$ cat src/rtl/serial_subtractor_pkg.sv
// Shared types and constants for the bit-serial subtractor.
package serial_subtractor_pkg;

  typedef enum logic [1:0] {
    SS_IDLE = 2'd0,
    SS_RUN  = 2'd1,
    SS_DONE = 2'd2
  } ss_state_e;

  localparam int SS_DEFAULT_WIDTH = 8;

endpackage

$ cat src/rtl/full_subtractor_1b.sv
// One-bit full-subtractor cell: d = a - b - bin, with borrow out.
module full_subtractor_1b (
  input  logic a,
  input  logic b,
  input  logic bin,
  output logic d,
  output logic bout
);

  assign d    = a ^ b ^ bin;
  assign bout = (~a & b) | (~(a ^ b) & bin);

endmodule

$ cat src/rtl/serial_subtractor.sv
// Bit-serial a - b, LSB first, behind a start/done handshake.
// Optional signed overflow output: define SERIAL_SUBTRACTOR_OVF_EN.
module serial_subtractor
  import serial_subtractor_pkg::*;
#(
  parameter int WIDTH = SS_DEFAULT_WIDTH
) (
  input  logic             clk,
  input  logic             rst,
  input  logic             start,
  input  logic [WIDTH-1:0] a,
  input  logic [WIDTH-1:0] b,
  output logic             busy,
  output logic             done,
  output logic [WIDTH-1:0] diff,
  output logic             borrow_out
`ifdef SERIAL_SUBTRACTOR_OVF_EN
  ,
  output logic             ovf
`endif
);

  localparam int CW = $clog2(WIDTH);

  ss_state_e        state;
  logic [WIDTH-1:0] sh_a;
  logic [WIDTH-1:0] sh_b;
  logic [WIDTH-1:0] res;
  logic [CW-1:0]    cnt;
  logic             bin;
  logic             d;
  logic             bout;
  logic             last;

  full_subtractor_1b u_fs (
    .a   (sh_a[0]),
    .b   (sh_b[0]),
    .bin (bin),
    .d   (d),
    .bout(bout)
  );

  assign last = (cnt == CW'(WIDTH - 1));

  always_ff @(posedge clk or posedge rst) begin
    if (rst) begin
      state      <= SS_IDLE;
      sh_a       <= '0;
      sh_b       <= '0;
      res        <= '0;
      cnt        <= '0;
      bin        <= 1'b0;
      busy       <= 1'b0;
      done       <= 1'b0;
      diff       <= '0;
      borrow_out <= 1'b0;
    end else begin
      case (state)
        SS_RUN: begin
          res  <= {d, res[WIDTH-1:1]};
          sh_a <= sh_a >> 1;
          sh_b <= sh_b >> 1;
          bin  <= bout;
          cnt  <= cnt + 1'b1;
          if (last) begin
            state      <= SS_DONE;
            busy       <= 1'b0;
            done       <= 1'b1;
            diff       <= {d, res[WIDTH-1:1]};
            borrow_out <= bout;
          end
        end
        default: begin
          done <= 1'b0;
          if (start) begin
            state <= SS_RUN;
            busy  <= 1'b1;
            sh_a  <= a;
            sh_b  <= b;
            bin   <= 1'b0;
            cnt   <= '0;
          end else begin
            state <= SS_IDLE;
          end
        end
      endcase
    end
  end

`ifdef SERIAL_SUBTRACTOR_OVF_EN
  // Operand MSBs sit in bit 0 of the shifters on the final step.
  always_ff @(posedge clk or posedge rst) begin
    if (rst) begin
      ovf <= 1'b0;
    end else if (state == SS_RUN && last) begin
      ovf <= (sh_a[0] ^ sh_b[0]) & (d ^ sh_a[0]);
    end
  end
`endif

endmodule

$ cat config.mk
export PLATFORM = ihp-sg13g2
export DESIGN_NAME = serial_subtractor
export DESIGN_NICKNAME = d
export VERILOG_FILES = /design/src/rtl/serial_subtractor_pkg.sv /design/src/rtl/full_subtractor_1b.sv /design/src/rtl/serial_subtractor.sv
export SDC_FILE = /design/constraint.sdc
export NUM_CORES = 1
export LEC_CHECK = 0
export BUFFER_PORTS_ARGS = -buffer_cell sg13g2_buf_4
export CORE_MARGIN = 35
export CORE_UTILIZATION = 51
export CTS_BUF_LIST = sg13g2_buf_4 sg13g2_buf_8
export CTS_CLUSTER_DIAMETER = 100
export DETAILED_ROUTE_END_ITERATION = 10
export PLACE_DENSITY = 0.79
export SLEW_MARGIN = 20
export SYNTH_ARGS = -nofsm -noshare
export SYNTH_HDL_FRONTEND = slang
export SYNTH_SLANG_ARGS = --single-unit
export TNS_END_PERCENT = 50
$ cat constraint.sdc
create_clock -name clk -period 0.9 [get_ports clk]
set_input_delay 0.045 -clock clk [delete_from_list [all_inputs] [get_ports clk]]
set_output_delay 0.045 -clock clk [all_outputs]
set_load 0.02 [all_outputs]
$ cat ihp-sg13g2_excerpts/config.mk
# Some lines of ihp-sg13g2/config.mk
# The design's config.mk overrides what is set with ?=.
export DONT_USE_CELLS += \
sg13g2_lgcp_1 \
sg13g2_sighold \
sg13g2_slgcp_1 \
sg13g2_dfrbp_2
export CORE_MARGIN ?= 17.5
export PLACE_DENSITY ?= 0.65
export MIN_ROUTING_LAYER    ?= Metal2
export MAX_ROUTING_LAYER    ?= Metal5
$ cat ihp-sg13g2_excerpts/tech.lef
# Some lines of ihp-sg13g2/lef/sg13g2_tech.lef
LAYER Metal1
  TYPE ROUTING ;
  DIRECTION HORIZONTAL ;
  PITCH 0.42 ;
  WIDTH 0.16 ;
END Metal1
LAYER Metal2
  TYPE ROUTING ;
  DIRECTION VERTICAL ;
  PITCH 0.48 ;
  WIDTH 0.20 ;
END Metal2
LAYER Metal3
  TYPE ROUTING ;
  DIRECTION HORIZONTAL ;
  PITCH 0.42 ;
  WIDTH 0.20 ;
END Metal3
LAYER Metal4
  TYPE ROUTING ;
  DIRECTION VERTICAL ;
  PITCH 0.48 ;
  WIDTH 0.20 ;
END Metal4
LAYER Metal5
  TYPE ROUTING ;
  DIRECTION HORIZONTAL ;
  PITCH 0.42 ;
  WIDTH 0.20 ;
END Metal5
# Some lines of ihp-sg13g2/lef/sg13g2_stdcell.lef
SITE CoreSite
  CLASS CORE ;
  SIZE 0.48 BY 3.78 ;
END CoreSite
$ cat ihp-sg13g2_excerpts/setRC.tcl
# Some lines of ihp-sg13g2/setRC.tcl
# kohm/um and pF/um, for estimates until the routed wires are extracted.
set_layer_rc -layer Metal2 -resistance 2.53519E-03 -capacitance 1.69121E-04
set_layer_rc -layer Metal3 -resistance 1.54329E-03 -capacitance 1.82832E-04
set_layer_rc -layer Metal4 -resistance 6.31424E-04 -capacitance 1.66454E-04
set_layer_rc -layer Metal5 -resistance 6.84051E-04 -capacitance 8.57431E-05
set_wire_rc -signal -resistance 2.07259E-03 -capacitance 1.73072E-04
set_wire_rc -clock -resistance 2.48603E-03 -capacitance 1.44812E-04
$ cat ihp-sg13g2_excerpts/cells.lib
/* Excerpt of the cell library that the flow read, with its values unchanged. Cells: for some kinds
   of gate, the type with the most total area after synthesis. Some cells of the worst setup path
   after synthesis are included. Delay tables are given for some arcs of that path. Of an arc's
   conditions, only those that set its delay on the path are kept. Other cells, attributes and
   tables are omitted. */
/* ihp-sg13g2/lib/sg13g2_stdcell_typ_1p20V_25C.lib */
library (sg13g2_stdcell_typ_1p20V_25C) {
  delay_model : table_lookup;
  capacitive_load_unit (1,pf);
  leakage_power_unit : "1pW";
  time_unit : "1ns";
  voltage_unit : "1V";
  nom_temperature : 25;
  nom_voltage : 1.2;
  operating_conditions (sg13g2_stdcell_typ_1p20V_25C) {
    process : 1;
    temperature : 25;
    voltage : 1.2;
  }
  lu_table_template (TIMING_DELAY_7x7ds1) {
    variable_1 : input_net_transition;
    variable_2 : total_output_net_capacitance;
  }
  cell (sg13g2_a21oi_1) {
    area : 9.072;
    cell_leakage_power : 114.477;
    pin (Y) {
      direction : "output";
      function : "!((A1*A2)+B1)";
      max_capacitance : 0.3;
    }
    pin (A1) {
      direction : "input";
      capacitance : 0.00301392;
      rise_capacitance : 0.00298592;
      fall_capacitance : 0.00304192;
    }
    pin (A2) {
      direction : "input";
      capacitance : 0.00304949;
      rise_capacitance : 0.00309582;
      fall_capacitance : 0.00300316;
    }
    pin (B1) {
      direction : "input";
      capacitance : 0.00287829;
      rise_capacitance : 0.0029488;
      fall_capacitance : 0.00280779;
    }
  }
  cell (sg13g2_dfrbpq_1) {
    area : 48.9888;
    cell_leakage_power : 510.516;
    pin (Q) {
      direction : "output";
      function : "IQ";
      max_capacitance : 0.3;
    }
    pin (CLK) {
      direction : "input";
      capacitance : 0.00276968;
      rise_capacitance : 0.00296935;
      fall_capacitance : 0.00253673;
    }
    pin (D) {
      direction : "input";
      capacitance : 0.00141962;
      rise_capacitance : 0.00140953;
      fall_capacitance : 0.00142972;
    }
    pin (RESET_B) {
      direction : "input";
      capacitance : 0.00508666;
      rise_capacitance : 0.00509659;
      fall_capacitance : 0.00507838;
    }
    ff (IQ,IQN) {
      clear : "RESET_B'";
      clocked_on : "CLK";
      next_state : "D";
    }
  }
  cell (sg13g2_mux2_1) {
    area : 18.144;
    cell_leakage_power : 246.339;
    pin (X) {
      direction : "output";
      function : "(!S*A0)+(S*A1)";
      max_capacitance : 0.3;
      timing () {
        related_pin : "S";
        timing_sense : negative_unate;
        timing_type : combinational;
        when : "(A0 * !A1)";
        cell_fall (TIMING_DELAY_7x7ds1) {
          index_1 ("0.0186, 0.0966, 0.174, 0.3294, 0.6408, 1.263, 2.5074");
          index_2 ("0.001, 0.0234, 0.039, 0.0648, 0.108, 0.18, 0.3");
          values ( \
            "0.138607, 0.204684, 0.240811, 0.299048, 0.395457, 0.555442, 0.821987", \
            "0.171992, 0.237997, 0.274246, 0.332492, 0.428918, 0.58914, 0.855724", \
            "0.193266, 0.259153, 0.295551, 0.353757, 0.450214, 0.610351, 0.876965", \
            "0.223782, 0.289763, 0.326061, 0.384371, 0.480781, 0.640974, 0.90745", \
            "0.268417, 0.334422, 0.370815, 0.429111, 0.525507, 0.685743, 0.952196", \
            "0.330238, 0.396961, 0.433315, 0.491585, 0.588106, 0.748273, 1.01484", \
            "0.412935, 0.481315, 0.517845, 0.576458, 0.672935, 0.833431, 1.0999" \
          );
        }
      }
    }
    pin (A0) {
      direction : "input";
      capacitance : 0.00278055;
      rise_capacitance : 0.00282301;
      fall_capacitance : 0.00273808;
    }
    pin (A1) {
      direction : "input";
      capacitance : 0.00288461;
      rise_capacitance : 0.0029269;
      fall_capacitance : 0.00284232;
    }
    pin (S) {
      direction : "input";
      capacitance : 0.00505031;
      rise_capacitance : 0.00509659;
      fall_capacitance : 0.00500403;
    }
  }
  cell (sg13g2_nand2_1) {
    area : 7.2576;
    cell_leakage_power : 81.2456;
    pin (Y) {
      direction : "output";
      function : "!(A*B)";
      max_capacitance : 0.3;
    }
    pin (A) {
      direction : "input";
      capacitance : 0.00288593;
      rise_capacitance : 0.00292764;
      fall_capacitance : 0.00284422;
    }
    pin (B) {
      direction : "input";
      capacitance : 0.00297812;
      rise_capacitance : 0.00309603;
      fall_capacitance : 0.0028602;
    }
  }
  cell (sg13g2_nor3_2) {
    area : 16.3296;
    pin (Y) {
      direction : "output";
      function : "!(A+B+C)";
      max_capacitance : 0.6;
      timing () {
        related_pin : "B";
        timing_sense : negative_unate;
        timing_type : combinational;
        cell_rise (TIMING_DELAY_7x7ds1) {
          index_1 ("0.0186, 0.0966, 0.174, 0.3294, 0.6408, 1.263, 2.5074");
          index_2 ("0.001, 0.0468, 0.078, 0.1296, 0.216, 0.36, 0.6");
          values ( \
            "0.0646975, 0.269395, 0.406645, 0.633352, 1.01275, 1.64505, 2.69874", \
            "0.0892436, 0.298488, 0.43628, 0.663492, 1.04352, 1.67575, 2.72967", \
            "0.103805, 0.324675, 0.46273, 0.689967, 1.07028, 1.70316, 2.75697", \
            "0.121817, 0.374676, 0.516109, 0.744561, 1.12484, 1.75806, 2.81241", \
            "0.144463, 0.459076, 0.61494, 0.853322, 1.23753, 1.87139, 2.92623", \
            "0.178861, 0.584793, 0.771326, 1.04058, 1.44919, 2.09473, 3.1501", \
            "0.233236, 0.762208, 1.00207, 1.33103, 1.8054, 2.50736, 3.5984" \
          );
        }
      }
    }
    pin (A) {
      direction : "input";
      capacitance : 0.00575969;
      rise_capacitance : 0.00569391;
      fall_capacitance : 0.00582547;
    }
    pin (B) {
      direction : "input";
      capacitance : 0.0057518;
      rise_capacitance : 0.00575015;
      fall_capacitance : 0.00575344;
    }
    pin (C) {
      direction : "input";
      capacitance : 0.00557185;
      rise_capacitance : 0.00574315;
      fall_capacitance : 0.00540054;
    }
  }
}
======== Use of the excerpt's cells after synthesis ========
instances and area
  cell type         count  area (µm²)
  dfrbpq_1          39     1910.6
  mux2_1            16     290.3
  a21oi_1           18     163.3
  nand2_1           20     145.2
  nor3_2            1      16.3
  other types (15)  58     575.2
  all cells         152    3100.8

======== Worst setup path after synthesis, arc by arc ========
OpenSTA, ideal clock, no wires.
start of the path
  path type ............................... reg2reg
  launch clock arrival .................... 0.0000 ns
arcs
  cell type  arc       transitions   input slew (ns)  fanout  load capacitance (pF)  arc delay (ns)  arrival at the output (ns)
  dfrbpq_1   CLK -> Q  rise -> fall  0.0000           3       0.0250                 0.2037          0.2037
  nand2b_2   A_N -> Y  fall -> fall  0.0835           5       0.0192                 0.1575          0.3612
  nor3_2     B -> Y    fall -> rise  0.0724           3       0.0189                 0.1628          0.5240
  buf_8      A -> X    rise -> rise  0.1585           10      0.0431                 0.1304          0.6544
  mux2_1     S -> X    rise -> fall  0.0406           1       0.0014                 0.1493          0.8038
end of the path
  arrival time ............................ 0.8038 ns
  required time ........................... 0.7779 ns
  slack ................................... -0.0258 ns

==> flow_metrics.env <==
export IMPL_status="complete, no violations"
export IMPL_dp_hpwl_um=4340
export IMPL_syn_avg_cell_area_um2=20.4
export IMPL_min_delay_start="b[2]"
export IMPL_synthesis_area_um2=3100
export IMPL_ys_ff_latch=39
export IMPL_min_path_cells=4
export IMPL_p_comb_share_pct=31.2
export IMPL_relSlewSlack_pct=91.0
export IMPL_num_io_pins=30
export IMPL_hold_path_end="sh_b[2]"
export IMPL_final_cell_mix="38 x dfrbpq_1, 38 x buf_4, 20 x nand2_1, 18 x a21oi_1, 17 x buf_1"
export IMPL_grt_pass1_vias=1272
export IMPL_vias=1195
export IMPL_drtIter0Drc=62
export IMPL_hp_class="input pin to register"
export IMPL_crit_path_max_fanout=8
export IMPL_place_ws_ns=-0.0260
export IMPL_routed_wl_um=5340
export IMPL_clock_skew_final_ns=0.00553
export IMPL_drv_slew=0
export IMPL_wl_per_cell_um=25.8
export IMPL_layout_nets=227
export IMPL_postLayoutSetupSlackWorst_ns=0.0391
export IMPL_clkLatencyLatePin_ns=0.22
export IMPL_r2r_setup_slack_ns=0.04
export IMPL_worst_r2r_path_depth=4
export IMPL_clockBufferDepth=2
export IMPL_grt_pass1_wl_um=8170
export IMPL_track_usage_pct=3.36
export IMPL_drv_cap=0
export IMPL_drive_gt1_share_pct=25.1
export IMPL_ys_types=20
export IMPL_syn_num_nets=171
export IMPL_ys_seq_area_share_pct=61.6
export IMPL_setup_violations=0
export IMPL_synthTopCellsByArea="dfrbpq_1 62%, mux2_1 9.4%, a21oi_1 5.3%"
export IMPL_p_sw_mw=1.50
export IMPL_drt_first_pass_iters=4
export IMPL_antennaDiodeCount=0
export IMPL_yosys_warnings=1
export IMPL_core_um2=5580
export IMPL_grt_overflow_total=0
export IMPL_power_leakage_nw=136
export IMPL_clkSlewWorstSetupHoldPaths_ns=0.04
export IMPL_finalHoldViolations=0
export IMPL_p_seq_share_pct=57.3
export IMPL_r2r_start="done"
export IMPL_worstPathRequired_ns=1.00
export IMPL_grt_max_degree=9
export IMPL_antenna_found_initial=0
export IMPL_wl_metal3_um=2350
export IMPL_post_route_cell_area_um2=3860
export IMPL_synth_top_area_cell="dfrbpq_1"
export IMPL_drt_metal2_wl_um=2950
export IMPL_power_density_nw_per_um2=1680
export IMPL_gp_congestion=0.503
export IMPL_cts_sinks=39
export IMPL_drv_fanout=0
export IMPL_cts_tree="built"
export IMPL_htreeDepth=3
export IMPL_finalCriticalPeriod_ns=0.861
export IMPL_rsz0062_at_grt="false"
export IMPL_die_h_um=148
export IMPL_cts_buffers=9
export IMPL_switching_share_pct=23.2
export IMPL_fp_dieArea_um2=21900
export IMPL_period_share_pct=95.7
export IMPL_nWellTaps=0
export IMPL_fmax_mhz=1160
export IMPL_rows=19
export IMPL_synthToLayoutAreaGrowth_pct=24.3
export IMPL_start_util_pct=55.5
export IMPL_cp_arrival_ns=0.96
export IMPL_worstMarginPinSlew_ns=0.226
export IMPL_start_kind="register"
export IMPL_path_class="register to register"
export IMPL_placedInstanceArea_um2=3660
export IMPL_synthesis_instances=152
export IMPL_ir_drop_mv=14.3
export IMPL_synth_main_ff_cell="dfrbpq_1"
export IMPL_via_per_inst=5.77
export IMPL_crit_path_start="done"
export IMPL_drcViolationCount=0
export IMPL_clockPowerShare_pct=11.4
export IMPL_timing_rr_end="diff[7]"
export IMPL_end_kind="register"
export IMPL_die_w_um=148
export IMPL_antenna_left=0
export IMPL_synth_top_area_share_pct=61.6
export IMPL_routed_wl_metal4_um=29
export IMPL_cts_root_buf="buf_4"
export IMPL_port_buffer_count=29
export IMPL_p_int_mw=4.96
[repair_timing]
action                     in CTS  in global routing
hold buffers                    2                  0
setup buffers                   0                  1
hold endpoints to repair        2                  0
pin swaps                       1                  1
setup endpoints to repair      16                 12
gates resized for setup         2                  2
[flip-flops by register name, summed over array words and instances, names as in the netlist]
signal and count:
cnt 3, done 1, res 7, sh_a 8, bin 1, busy 1, state 1, diff 8
sh_b 8, borrow_out 1
[area by class of cell]
class	count	area, µm²
Multi-Input combinational cell	100	1080
Fill cell	260	1730
Clock inverter	1	5.44
Clock buffer	9	131
Inverter	4	23.6
Sequential cell	39	1910
Timing Repair Buffer	54	704
[through the flow]
stage	util, %	hold WS (ns)	setup TNS (ns)	total power, mW	instances
after global routing	69.0	0.0711	0	6.76	207
after floorplan	-	0.155	-0.181	4.88	152
after detailed placement	65.5	0.228	-0.0871	5.73	194
after CTS	68.7	0.0649	0	6.50	206
after global placement	65.5	0.222	0	5.63	194
final	69.0	0.0711	0	6.47	207
[synth_stat cells (all sizes together), types with 2 or more instances]
cell / n
mux2: 19
a21oi: 18
buf: 9
and2: 14
dfrbpq: 39
nor3: 2
a21o: 2
o21ai: 15
nor2: 4
inv: 4
xnor2: 2
nand2: 20
[how the worst max path moves through the flow]
stage                   end  slack, ns  cells after the start
finish              diff[7]       0.04                      4
global route         cnt[1]       0.01                      4
CTS                 diff[7]      0.001                      4
detailed placement  sh_b[1]      -0.03                      5
global placement    sh_b[4]       0.03                      5
floorplan           diff[0]      -0.03                      4
[layer usage]
metal   vias to the layer above  share of wire (%)  track usage [%]
Metal1                      656                  -                -
Metal2                      527                 55             8.36
Metal3                       10                 44             5.38
Metal4                        2               0.54                0
Metal5                        -               0.21                0
[critical path, cell delays in order (launching register included)]
cell and delay (ns):
dfrbpq_2 0.20, nand2b_2 0.12, nor3_2 0.14, buf_8 0.12
mux2_2 0.17
[power by group through the flow]
stage	clock network, mW	logic, mW	registers (mW)
final	0.739	2.02	3.71
after global routing	0.800	2.19	3.76
after CTS	0.757	2.02	3.72
after detailed placement	0	1.99	3.74
after global placement	0	1.91	3.72
after floorplan	0	1.10	3.77
[logic make-up after synthesis]
logic type | count (synthesis) | synth area share (%)
and+or+nand+nor | 44 | 12.0
DFF | 39 | 61.6
AOI/OAI and AO/OA | 35 | 10.5
muxes | 19 | 11.3
buffers and inverters | 13 | 3.69
xor gates and xnor gates | 2 | 0.936
No activity file was read; power rests on OpenSTA's default activity.
